[config.mk]
export PLATFORM = asap7
export DESIGN_NAME = dsp_ram_scheduler
export DESIGN_NICKNAME = d
export VERILOG_FILES = /design/src/rtl/dsp_ram_scheduler.sv
export SDC_FILE = /design/constraint.sdc
export NUM_CORES = 1
export LEC_CHECK = 0
export ABC_AREA = 0
export ABC_CLOCK_PERIOD_IN_PS = 1210
export BUFFER_PORTS_ARGS = -buffer_cell BUFx2_ASAP7_75t_R
export CAP_MARGIN = 20
export CORE_ASPECT_RATIO = 1.75
export CORE_MARGIN = 1.5
export CORE_UTILIZATION = 49
export CORNER = WC
export CTS_CLUSTER_DIAMETER = 40
export DETAILED_ROUTE_END_ITERATION = 12
export PLACE_DENSITY = 0.9
export SLEW_MARGIN = 10
export SYNTH_ARGS = -nofsm -noshare
export SYNTH_HDL_FRONTEND = slang
export SYNTH_SLANG_ARGS = --single-unit
[constraint.sdc]
# times in ps, capacitances in fF
create_clock -name clock -period 1210 [get_ports clock]
set_clock_uncertainty 5 [all_clocks]
set_input_delay 60.5 -clock clock [delete_from_list [all_inputs] [get_ports clock]]
set_output_delay 60.5 -clock clock [all_outputs]
set_load 5 [all_outputs]
[src/rtl/dsp_ram_scheduler.sv]
// Time-slot scheduler for the shared ARAM read port: voices, echo reader and
// directory fetcher each own fixed steps of a 64-step sample frame.
module dsp_ram_scheduler #(
    parameter int N_VOICES       = 8,
    parameter int VOICE_SLOT_LEN = 4,
    parameter int ECHO_FIRST     = 33,
    parameter int DIR_FIRST      = 41
) (
    input  logic                          clock,
    input  logic                          reset,
    input  logic                          enable_i,
    output logic [5:0]                    step_o,
    output logic                          sample_strobe_o,
    output logic [N_VOICES-1:0]           voice_trigger_o,
    input  logic [N_VOICES-1:0]           voice_req_i,
    input  logic [16*N_VOICES-1:0]        voice_addr_i,
    output logic [N_VOICES-1:0]           voice_grant_o,
    input  logic                          echo_req_i,
    input  logic [15:0]                   echo_addr_i,
    output logic                          echo_grant_o,
    input  logic [7:0]                    dir_base_i,
    input  logic [8*N_VOICES-1:0]         srcn_flat_i,
    output logic [$clog2(N_VOICES)-1:0]   dir_voice_o,
    output logic [15:0]                   ram_address_o,
    input  logic [7:0]                    ram_data_i,
    output logic                          rd_valid_o,
    output logic [3:0]                    rd_owner_o,
    output logic [1:0]                    rd_dir_index_o,
    output logic [7:0]                    rd_data_o
);

    localparam int         VW        = $clog2(N_VOICES);
    localparam logic [5:0] VOICE_END = 6'(N_VOICES * VOICE_SLOT_LEN);
    localparam logic [5:0] SLOT_LEN  = 6'(VOICE_SLOT_LEN);
    localparam logic [5:0] ECHO_LO   = 6'(ECHO_FIRST);
    localparam logic [5:0] ECHO_HI   = 6'(ECHO_FIRST + 8);
    localparam logic [5:0] DIR_LO    = 6'(DIR_FIRST);
    localparam logic [5:0] DIR_HI    = 6'(DIR_FIRST + 4);

    logic [5:0]    step_q, step_d;
    logic [VW-1:0] dir_voice_q, dir_voice_d;
    logic          rd_valid_q;
    logic [3:0]    rd_owner_q;
    logic [1:0]    rd_dir_index_q;
    logic [7:0]    rd_data_q;

    logic          active, in_voice, in_echo, in_dir, first_step;
    logic          dir_grant, granted;
    logic [5:0]    slot_idx, dir_off;
    logic [VW-1:0] vidx;
    logic [1:0]    dir_k;
    logic [3:0]    owner;
    logic [7:0]    srcn_sel;
    logic [15:0]   voice_addr_sel;

    always_comb begin
        active     = enable_i && !reset;
        in_voice   = step_q < VOICE_END;
        in_echo    = (step_q >= ECHO_LO) && (step_q < ECHO_HI);
        in_dir     = (step_q >= DIR_LO) && (step_q < DIR_HI);
        slot_idx   = step_q / SLOT_LEN;
        vidx       = slot_idx[VW-1:0];
        first_step = (step_q % SLOT_LEN) == 6'd0;
        dir_off    = step_q - DIR_LO;
        dir_k      = dir_off[1:0];
        owner      = in_voice ? 4'(vidx) : (in_echo ? 4'd8 : 4'd9);
    end

    // Slot ownership is static, so each voice only has to recognise its own window.
    for (genvar v = 0; v < N_VOICES; v++) begin : g_voice
        logic own;
        assign own                = active && in_voice && (vidx == VW'(v));
        assign voice_grant_o[v]   = own && voice_req_i[v];
        assign voice_trigger_o[v] = own && first_step;
    end

    assign echo_grant_o    = active && in_echo && echo_req_i;
    assign dir_grant       = active && in_dir;
    assign granted         = (|voice_grant_o) || echo_grant_o || dir_grant;
    assign sample_strobe_o = active && (step_q == 6'd63);

    assign voice_addr_sel = voice_addr_i[{vidx, 4'b0000} +: 16];
    assign srcn_sel       = srcn_flat_i[{dir_voice_q, 3'b000} +: 8];

    always_comb begin
        ram_address_o = 16'h0000;
        if (|voice_grant_o)
            ram_address_o = voice_addr_sel;
        else if (echo_grant_o)
            ram_address_o = echo_addr_i;
        else if (dir_grant)
            // Directory entries are 4 bytes; the sum wraps at 16 bits.
            ram_address_o = {dir_base_i, 8'h00} + {6'd0, srcn_sel, 2'b00} + {14'd0, dir_k};
    end

    always_comb begin
        step_d      = step_q + 6'd1;
        dir_voice_d = (step_q == 6'd63) ? dir_voice_q + VW'(1) : dir_voice_q;
    end

    always_ff @(posedge clock) begin
        if (reset) begin
            step_q         <= 6'd63;
            dir_voice_q    <= '0;
            rd_valid_q     <= 1'b0;
            rd_owner_q     <= 4'd0;
            rd_dir_index_q <= 2'd0;
            rd_data_q      <= 8'h00;
        end else if (enable_i) begin
            step_q      <= step_d;
            dir_voice_q <= dir_voice_d;
            rd_valid_q  <= granted;
            if (granted) begin
                rd_data_q      <= ram_data_i;
                rd_owner_q     <= owner;
                rd_dir_index_q <= in_dir ? dir_k : 2'd0;
            end
        end else begin
            rd_valid_q <= 1'b0;
        end
    end

    assign step_o         = step_q;
    assign dir_voice_o    = dir_voice_q;
    assign rd_valid_o     = rd_valid_q;
    assign rd_owner_o     = rd_owner_q;
    assign rd_dir_index_o = rd_dir_index_q;
    assign rd_data_o      = rd_data_q;

endmodule

==> results of run 1 <==
==> final cells by class <==
cell class,instances,area share (%)
clock buffers,3,0.395
clock inverters,1,0.0940
inverters,84,4.83
multi-input cells,416,53.8
flip-flops and latches,24,9.10
well taps,104,3.91
repair buffers,296,27.8
==> logic make-up (layout without fill, tap and decap cells) <==
group	after synthesis	after routing	synth area share, %
AO/OA/AOI/OAI	175	175	33.8
XOR/XNOR	12	12	3.42
adder cells (fa/ha/maj)	1	1	0.360
buffers and inverters	136	384	14.0
flip-flops	24	24	12.4
AND/OR/NAND/NOR	228	228	36.0
==> placed cells by master, fill, tap and decap left out, types with 2 or more instances in the layout <==
cell | netlist | layout
OA211x2 | 59 | 59
AND4x1 | 5 | 5
BUFx2 | 41 | 296
BUFx4 | 0 | 3
OR3x1 | 29 | 29
XOR2x2 | 3 | 3
AO21x1 | 73 | 73
AO221x1 | 7 | 7
AND5x1 | 2 | 2
NAND2x1 | 75 | 75
INVx2 | 3 | 5
NOR2x1 | 5 | 5
OA21x2 | 8 | 8
AND3x1 | 31 | 31
AND2x2 | 52 | 52
OR2x2 | 22 | 22
INVx1 | 81 | 79
XNOR2x2 | 8 | 8
AO21x2 | 8 | 8
AO32x1 | 5 | 5
DFFHQNx2 | 0 | 2
NAND3x1 | 2 | 2
AO222x2 | 11 | 11
DFFHQNx1 | 24 | 21
==> cell usage after synthesis, types with 11 or more instances <==
| cell | n | area [µm²] |
|---|---|---|
| INVx1 | 81 | 3.54 |
| NAND2x1 | 75 | 6.56 |
| AO21x1 | 73 | 6.39 |
| OA211x2 | 59 | 6.88 |
| AND2x2 | 52 | 4.55 |
| BUFx2 | 41 | 2.99 |
| AND3x1 | 31 | 2.71 |
| OR3x1 | 29 | 2.54 |
| DFFHQNx1 | 24 | 7.00 |
| OR2x2 | 22 | 1.92 |
| AO222x2 | 11 | 1.92 |
==> registers in the layout, summed over array words and instances, names as in the netlist <==
signal          flops
rd_owner_o          4
rd_data_o           8
dir_voice_o         3
rd_valid_o          1
rd_dir_index_o      2
step_o              6
==> worst paths after layout <==
| check | from | endpoint | slack (ps) | cells past startpoint |
|---|---|---|---|---|
| worst min-delay path | ram_data_i[4] | rd_data_o[4]$_SDFFE_PP0P_ | 4 | 2 |
| worst max register to register | step_o[3]$_SDFFE_PP1P_ | rd_dir_index_o[1]$_SDFFE_PP0P_ | 512 | 6 |
| worst min register to register | rd_owner_o[3]$_SDFFE_PP0P_ | rd_owner_o[3]$_SDFFE_PP0P_ | 83 | 1 |
| worst max-delay path | dir_voice_o[0]$_SDFFE_PP0P_ | ram_address_o[15] | 245 | 13 |
==> metal layers <==
metal | vias up | GRT usage, %
M7 | - | 0
M6 | 0 | 0
M5 | 0 | 8.16
M4 | 224 | 7.96
M3 | 612 | 24.9
M2 | 3048 | 18.6
M1 | 2461 | -
==> per-stage QoR <==
stage	setup slack, ps	hold slack (ps)	utilization, %	total power [W]	std cells
CTS	244	5.12	68.2	0.0000923	928
detailed placement	336	82.1	67.8	0.0000833	924
global route	208	3.88	68.2	0.0000953	928
global placement	341	81.9	67.8	0.0000828	924
floorplan	480	68.2	-	0.0000683	576
finish	245	4.46	68.2	0.0000925	928
==> power groups by stage <==
stage	clock (W)	combinational (W)	sequential, W
3_3_place_gp	0	0.0000577	0.0000252
3_5_place_dp	0	0.0000581	0.0000252
2_1_floorplan	0	0.0000466	0.0000217
4_1_cts	0.00000966	0.0000582	0.0000244
6_report	0.00000980	0.0000583	0.0000244
5_1_grt	0.00000997	0.0000607	0.0000247
==> run summary, run 1 <==
Fin Setup TNS -> 0 ps
Final worst path period share -> 79.8%
Antenna diode count -> 0
Die area -> 192 µm²
Post_cts resized -> 0
Highest routed layer -> M5
Ys async rst share -> 0%
Clock slew at reported path FFs -> 41 ps
Crit path top cell by count -> AO21x1
Largest net degree at the start of global routing -> 55
CP Launch Type -> flop
Ys Warns -> 1
Vias -> 6,345
Synth unique cells -> 36
Routed wl M3 -> 941 µm
Area Overhead vs Synth -> 36.8%
Skew-Pair Late Insertion Delay -> 79 ps
Placed cell areas -> 77.1 µm²
Mapped Avg Cell Area -> 0.0984 µm²
Clock buffer depth -> 2
Post-route ant nets -> 0
Maximum clock rate -> 1040 MHz
Slew @ Worst Pin -> 252 ps
Die Ht -> 17.2 µm
Crit-path cells -> INVx1 > AO21x1 > AND2x2 > AO21x1 > AO21x1 > FAx1 > INVx1 > AND5x1 > NAND2x1 > XNOR2x2 > AO32x1 > AO21x1 > BUFx2
Fill cells -> 658
Routed WL per cell -> 2.18 µm
GP Congestion -> 0.580
Kind of cell adding the most delay to the critical path -> compound AO/OA/AOI/OAI gates
Number of DRC markers in iteration 0 -> 156
TritonCTS buffer count -> 3
Internal -> 0.0000571 W
Fin. Hold Viols -> 0
Post-Syn Instances -> 576
Net Count, Synth -> 813
CTS Hold Bufs -> 0
Design area -> 77.5 µm²
Residual DRC -> 0
Flop pwr share -> 26.4%
CP max-delay cell -> DFFHQNx1
Pwr Density -> 1190 nW/µm²
Leakage -> 1000 nW
CTS tree -> done
Post-CTS Setup Bufs -> 0
Worst setup EP type -> output pin
Max-Cap Viols -> 0
Share of cells above drive strength 1 -> 58.9%
GRT Residual Overflow -> 0
Comb pwr share -> 63.0%
Number of top-level pins -> 294
Vias in the first global route -> 6,090
H-tree levels -> 1
Crit path DAT -> 900 ps
1st-pass router iterations -> 4
Multi-input gate area -> 41.7 µm²
Reg area -> 7.06 µm²
Placed wire-length estimate -> 1730 µm
Starting Density -> 49.8%
Slowest stage delay, CP -> 189 ps
Final WL -> 2030 µm
Post-Syn Area -> 56.7 µm²
I/O Buffers -> 293
# rows -> 52
Prevailing post-synth register cell -> DFFHQNx1
Min-Delay Path Class -> input pin to flop
First-pass GRT wire length -> 2980 µm
Clock power frac -> 10.6%
P_sw -> 0.0000344 W
Max FO, Critical Path -> 26
Die width -> 11.1 µm
RSZ-0062 raised after global routing -> false
Req. time, crit path -> 1145 ps
Clock root buffer -> BUFx4
Nets -> 1,062
Share of the yosys chip area belonging to registers -> 12.4%
Core area -> 114 µm²
Relative slew slack -> 21.3%
Vias/cell -> 6.84
CTS sink cnt -> 24
FF+latch count, synth -> 24
Final Max Slew Viols -> 0
GRT Total Usage -> 12.2%
Bufs and invs on worst path -> 3
Status -> finished, final reports clean
Finish-stage setup viols -> 0
Peak VDD IR -> 0.381 mV
Post-layout minimum cycle time -> 965 ps
Setup CP Type -> flop to output pin
M4 wire len -> 333 µm
Net Sw Frac -> 37.2%
M2 Wirelength -> 507 µm
Note: power is estimated with default switching activity, not from simulation.
==> run 2: changes to the inputs <==
--- a/config.mk
+++ b/config.mk
@@ -5,17 +5,17 @@
 export SDC_FILE = /design/constraint.sdc
 export NUM_CORES = 1
 export LEC_CHECK = 0
-export ABC_AREA = 0
-export ABC_CLOCK_PERIOD_IN_PS = 1210
+export ABC_AREA = 1
+export ABC_CLOCK_PERIOD_IN_PS = 930
 export BUFFER_PORTS_ARGS = -buffer_cell BUFx2_ASAP7_75t_R
 export CAP_MARGIN = 20
 export CORE_ASPECT_RATIO = 1.75
 export CORE_MARGIN = 1.5
-export CORE_UTILIZATION = 49
+export CORE_UTILIZATION = 45
 export CORNER = WC
 export CTS_CLUSTER_DIAMETER = 40
 export DETAILED_ROUTE_END_ITERATION = 12
-export PLACE_DENSITY = 0.9
+export PLACE_DENSITY = 0.84
 export SLEW_MARGIN = 10
 export SYNTH_ARGS = -nofsm -noshare
 export SYNTH_HDL_FRONTEND = slang
==> constraint.sdc (replaced) <==
# times in ps, capacitances in fF
create_clock -name clock -period 930 [get_ports clock]
set_clock_uncertainty 5 [all_clocks]
set_input_delay 46.5 -clock clock [delete_from_list [all_inputs] [get_ports clock]]
set_output_delay 46.5 -clock clock [all_outputs]
set_load 5 [all_outputs]
==> run summary, run 2 <==
Status -> finished, final reports clean
GP Congestion -> 0.610
Mapped Avg Cell Area -> 0.117 µm²
CTS sink cnt -> 24
Synth top area share -> 15.4%
Max-Cap Viols -> 0
Vias -> 5,793
Post-Syn Instances -> 464
Die Ht -> 17.6 µm
Area Overhead vs Synth -> 41.9%
Vias in the first global route -> 5,784
Placed wire-length estimate -> 1790 µm
Clock buffer depth -> 2
Antenna diode count -> 0
Die width -> 11.3 µm
Worst setup EP type -> output pin
Clock slew at reported path FFs -> 39 ps
Most frequent cells in the layout -> BUFx2, AO22x1, OA21x2
CTS Hold Bufs -> 8
FF+latch count, synth -> 24
Vias/cell -> 6.86
Setup CP Type -> flop to output pin
Max FO, Critical Path -> 19
Post-route ant nets -> 0
Synth area leaders -> AO22x1, DFFHQNx1, OA21x2
Crit path DAT -> 838 ps
Slew @ Worst Pin -> 239 ps
Req. time, crit path -> 879 ps
Die area -> 199 µm²
Residual DRC -> 0
Post-CTS Setup Bufs -> 0
Leakage -> 955 nW
Number of top-level pins -> 294
Ys async rst share -> 0%
Relative slew slack -> 25.2%
I/O Buffers -> 293
Post_cts resized -> 0
Peak VDD IR -> 0.647 mV
Design area -> 77.2 µm²
Commonest non-fill, non-tap cell in the layout -> BUFx2
Prevailing post-synth register cell -> DFFHQNx1
Finish-stage setup viols -> 0
Fin Setup TNS -> 0 ps
Share of cells above drive strength 1 -> 54.7%
First-pass GRT wire length -> 3020 µm
Most frequent cells after synthesis -> AO22x1, OA21x2, OAI21x1
# rows -> 53
Net Count, Synth -> 701
Count leader, synth -> AO22x1
Number of DRC markers in iteration 0 -> 108
Final Max Slew Viols -> 0
Pwr Density -> 1480 nW/µm²
Max reg flops -> 8
TritonCTS buffer count -> 3
Fin. Hold Viols -> 0
Routed WL per cell -> 2.39 µm
1st-pass router iterations -> 4
Post-Syn Area -> 54.4 µm²
Maximum clock rate -> 1120 MHz
Skew-Pair Late Insertion Delay -> 77 ps
GRT Residual Overflow -> 0
Synth area leader -> AO22x1
Synth unique cells -> 36
Min-Delay Path Class -> input pin to flop
Largest net degree at the start of global routing -> 38
Placed cell areas -> 76.2 µm²
Clock root buffer -> BUFx4
Starting Density -> 46.0%
H-tree levels -> 1
Nets -> 977
GRT Total Usage -> 12.0%
Core area -> 118 µm²
Ys Warns -> 1
Final WL -> 2020 µm
CTS tree -> done
Final worst path period share -> 95.6%
RSZ-0062 raised after global routing -> false
Post-layout minimum cycle time -> 889 ps
Share of the yosys chip area belonging to registers -> 12.9%
CP Launch Type -> flop
==> run 2: changes by cell type after synthesis, moves of 19 or more <==
cell,delta
OR3x1,-26
AND2x2,-42
OA21x2,+49
OAI21x1,+43
AND3x1,-19
AO22x1,+64
AO21x1,-63
OR2x2,-22
AOI21x1,+19
INVx1,-41
OA211x2,-59
NAND2x1,-35
NAND3x1,+24
==> run 2: worst paths after layout <==
kind,startpoint,end,slack (ps),depth (start not counted)
worst max-delay path,dir_voice_o[0]$_SDFFE_PP0P_,ram_address_o[15],41,15
worst min-delay path,ram_data_i[2],rd_data_o[2]$_SDFFE_PP0P_,13,4
worst max register to register,step_o[2]$_SDFFE_PP1P_,rd_dir_index_o[1]$_SDFFE_PP0P_,228,9
worst min register to register,rd_owner_o[3]$_SDFFE_PP0P_,rd_owner_o[3]$_SDFFE_PP0P_,89,1
==> run 2: final cells by class <==
type / instances / area [µm²]
clock buffers: 4 / 0.423
inverters: 48 / 2.30
fillers: 667 / 41.0
multi-input cells: 355 / 42.0
well taps: 106 / 3.09
flip-flops and latches: 24 / 7.00
repair buffers: 308 / 22.5
==> run 2: cells by family (layout without fill, tap and decap cells) <==
kind of cell	after synthesis	after routing	share of synthesized area (%)
xor+xnor	6	6	1.77
flops	24	24	12.9
compound gates	217	217	48.1
buf+inv	85	360	10.0
simple gates	131	131	26.8
fa+ha+maj	1	1	0.375
==> run 2: stage by stage <==
stage	power [W]	hold slack, ps	util (%)	setup slack, ps	instances
after global routing	0.000118	11.5	65.3	0.703	845
after global placement	0.000100	74.5	64.5	162	833
after CTS	0.000114	12.7	65.3	44.2	845
after floorplan	0.0000821	45.1	-	210	464
after detailed placement	0.000101	74.9	64.5	138	833
final	0.000114	13.1	65.3	40.8	845
==> run 2: report_power, final <==
part           switching, W  internal [W]
registers        0.00000278     0.0000264
clock network    0.00000736    0.00000610
logic             0.0000353     0.0000353
total             0.0000455     0.0000678
==> run 2: worst max-delay path: stages (launching register included) <==
cell and delay [ps]:
DFFHQNx1 171, INVx2 75, NOR2x1 62, AOI221x1 47, AOI22x1 42, AND2x2 42, FAx1 24, INVx1 29
AND3x1 54, NAND2x1 29, NOR2x1 31, AO21x1 32, AND2x2 29, AOI22x1 19, NAND2x1 24, BUFx2 47
==> run 2: routing by layer <==
metal | up-vias | wire length [µm] | global-route usage (%)
M3 | 482 | 924 | 23.7
M7 | - | 0 | 0
M1 | 2223 | - | -
M4 | 164 | 291 | 6.99
M6 | 2 | 3 | 0.196
M5 | 2 | 222 | 7.37
M2 | 2920 | 580 | 20.7
==> run 3: changes to the inputs <==
--- a/config.mk
+++ b/config.mk
@@ -6,15 +6,16 @@
 export NUM_CORES = 1
 export LEC_CHECK = 0
 export ABC_AREA = 1
-export ABC_CLOCK_PERIOD_IN_PS = 930
+export ABC_CLOCK_PERIOD_IN_PS = 910
 export BUFFER_PORTS_ARGS = -buffer_cell BUFx2_ASAP7_75t_R
 export CAP_MARGIN = 20
 export CORE_ASPECT_RATIO = 1.75
-export CORE_MARGIN = 1.5
+export CORE_MARGIN = 1
 export CORE_UTILIZATION = 45
 export CORNER = WC
 export CTS_CLUSTER_DIAMETER = 40
 export DETAILED_ROUTE_END_ITERATION = 12
+export HOLD_SLACK_MARGIN = 12.0
 export PLACE_DENSITY = 0.84
 export SLEW_MARGIN = 10
 export SYNTH_ARGS = -nofsm -noshare
==> constraint.sdc (replaced) <==
# times in ps, capacitances in fF
create_clock -name clock -period 910 [get_ports clock]
set_clock_uncertainty 5 [all_clocks]
set_input_delay 45.5 -clock clock [delete_from_list [all_inputs] [get_ports clock]]
set_output_delay 45.5 -clock clock [all_outputs]
set_load 5 [all_outputs]
==> run summary, run 3 (synthesis gave the netlist of run 2 again) <==
TritonCTS buffer count -> 3
Pwr Density -> 1490 nW/µm²
Setup WS post-layout -> 70.8 ps
Starting Density -> 46.0%
Die width -> 10.3 µm
Vias/cell -> 6.66
I/O Buffers -> 293
Crit path DAT -> 789 ps
# rows -> 53
Commonest non-fill, non-tap cell in the layout -> BUFx2
Skew-Pair Late Insertion Delay -> 77 ps
Internal -> 0.0000678 W
RSZ-0062 raised after global routing -> false
Finish-stage setup viols -> 0
Final worst path period share -> 92.2%
Core area -> 118 µm²
1st-pass router iterations -> 4
Residual DRC -> 0
Routed WL per cell -> 2.17 µm
Reg-to-reg setup timing slack -> 209 ps
Clock power frac -> 10.4%
Die Ht -> 16.6 µm
CP Launch Type -> flop
Pre-CTS setup slack -> 120 ps
Setup CP Type -> flop to output pin
Share of cells above drive strength 1 -> 54.9%
P_sw -> 0.0000462 W
GRT Residual Overflow -> 0
Max FO, Critical Path -> 19
Number of top-level pins -> 294
Final Max Slew Viols -> 0
Antenna diode count -> 0
Post-route ant nets -> 0
Min-Delay Path Class -> input pin to flop
Worst setup EP type -> output pin
Max-Cap Viols -> 0
Leakage -> 956 nW
GP Congestion -> 0.609
Post-layout minimum cycle time -> 839 ps
Post-CTS Setup Bufs -> 0
Routed wl M3 -> 858 µm
Slowest stage delay, CP -> 92 ps
Clock buffer depth -> 2
Status -> finished, final reports clean
CTS sink cnt -> 24
Fin Setup TNS -> 0 ps
Fin. Hold Viols -> 0
Vias in the first global route -> 5,845
Maximum clock rate -> 1190 MHz
Max reg flops -> 8
Fill cells -> 688
Flop pwr share -> 25.2%
Vias -> 5,634
Slew @ Worst Pin -> 249 ps
Crit-path cells -> INVx2 > NOR2x2 > AO221x1 > OA22x2 > FAx1 > INVx1 > AND3x1 > NAND2x1 > NOR2x1 > AND2x2 > OR3x1 > NAND3x1 > BUFx2
GRT Total Usage -> 12.8%
Area Overhead vs Synth -> 42.0%
Placed wire-length estimate -> 1600 µm
Relative slew slack -> 22.1%
Clock root buffer -> BUFx4
Hold depth -> 4
Clock slew at reported path FFs -> 40 ps
First-pass GRT wire length -> 2910 µm
Largest net degree at the start of global routing -> 38
Nets -> 979
Comb pwr share -> 64.4%
Worst r2r src -> step_o[2]$_SDFFE_PP1P_
Number of DRC markers in iteration 0 -> 102
Cell depth of the worst flop-to-flop path -> 9
Launch point of the worst hold path -> ram_data_i[6]
Req. time, crit path -> 860 ps
Peak VDD IR -> 0.606 mV
Die area -> 171 µm²
Worst reg2reg endpoint -> rd_data_o[2]$_SDFFE_PP0P_
Worst-case hold path end point -> rd_data_o[6]$_SDFFE_PP0P_
M2 Wirelength -> 547 µm
M4 wire len -> 267 µm
CP max-delay cell -> NOR2x2
Final WL -> 1840 µm
Net Sw Frac -> 40.2%
H-tree levels -> 1
Most frequent cells in the layout -> BUFx2, AO22x1, OA21x2
CTS tree -> done
## run 3: changes by cell type in the layout (fill, tap and decap cells not counted), sizes merged
cell	delta
BUF	+1
## run 3: per-stage QoR
step                util (%)  hold slack (ps)  instance area (µm²)  power (W)  instances
global placement        64.5             73.4                 76.3   0.000102        834
floorplan                  -             44.1                 54.4  0.0000839        464
CTS                     65.4             13.7                 77.3   0.000115        846
global route            65.4             13.6                 77.3   0.000119        846
detailed placement      64.5             74.3                 76.3   0.000103        834
finish                  65.4             12.7                 77.3   0.000115        846
## run 3: timing repair
action,in CTS,in global routing
endpoints found under the setup margin,0,1
hold buffers,9,0
hold endpoints to repair,12,0
gates resized for setup,0,1
## run 3: power groups by stage
| stage | Clock (W) | Combinational, W | Sequential (W) |
|---|---|---|---|
| 2_1_floorplan | 0 | 0.0000548 | 0.0000292 |
| 3_3_place_gp | 0 | 0.0000724 | 0.0000299 |
| 3_5_place_dp | 0 | 0.0000733 | 0.0000300 |
| 4_1_cts | 0.0000119 | 0.0000741 | 0.0000290 |
| 5_1_grt | 0.0000126 | 0.0000775 | 0.0000291 |
| 6_report | 0.0000119 | 0.0000740 | 0.0000290 |
## run 3: worst max path at each step
stage	to	slack [ps]	cells after the start	from
4_1_cts	ram_address_o[14]	30	13	dir_voice_o[0]$_SDFFE_PP0P_
3_3_place_gp	ram_address_o[14]	136	13	dir_voice_o[0]$_SDFFE_PP0P_
2_1_floorplan	ram_address_o[14]	191	14	dir_voice_o[0]$_SDFFE_PP0P_
6_report	ram_address_o[14]	71	13	dir_voice_o[0]$_SDFFE_PP0P_
5_1_grt	ram_address_o[14]	38	13	dir_voice_o[0]$_SDFFE_PP0P_
3_5_place_dp	ram_address_o[14]	120	13	dir_voice_o[0]$_SDFFE_PP0P_
## run 3: cell type report
cell class                      count  area [µm²]  share of cell area [%]
Multi-Input combinational cell    355        42.0                    54.4
Timing Repair Buffer              310        22.6                    29.2
Sequential cell                    24        7.00                    9.05
Tap cell                          106        3.09                    4.00
Inverter                           48        2.30                    2.98
Clock buffer                        3       0.306                   0.396
## run 3: worst max-delay path, delay by kind of cell (launching register included)
family | cells | cell delay (ps)
simple gates | 7 | 310
buf+inv | 3 | 161
compound gates | 2 | 112
flops | 1 | 91
fa+ha+maj | 1 | 35
## run 3: layer usage
layer  part of all wire, %  track usage [%]  vias up
M7                       0                0        -
M6                       0                0        0
M5                     9.0             7.01        0
M4                      15             7.23      150
M3                      47             25.3      472
M2                      30             23.5     2786
M1                       -                -     2226
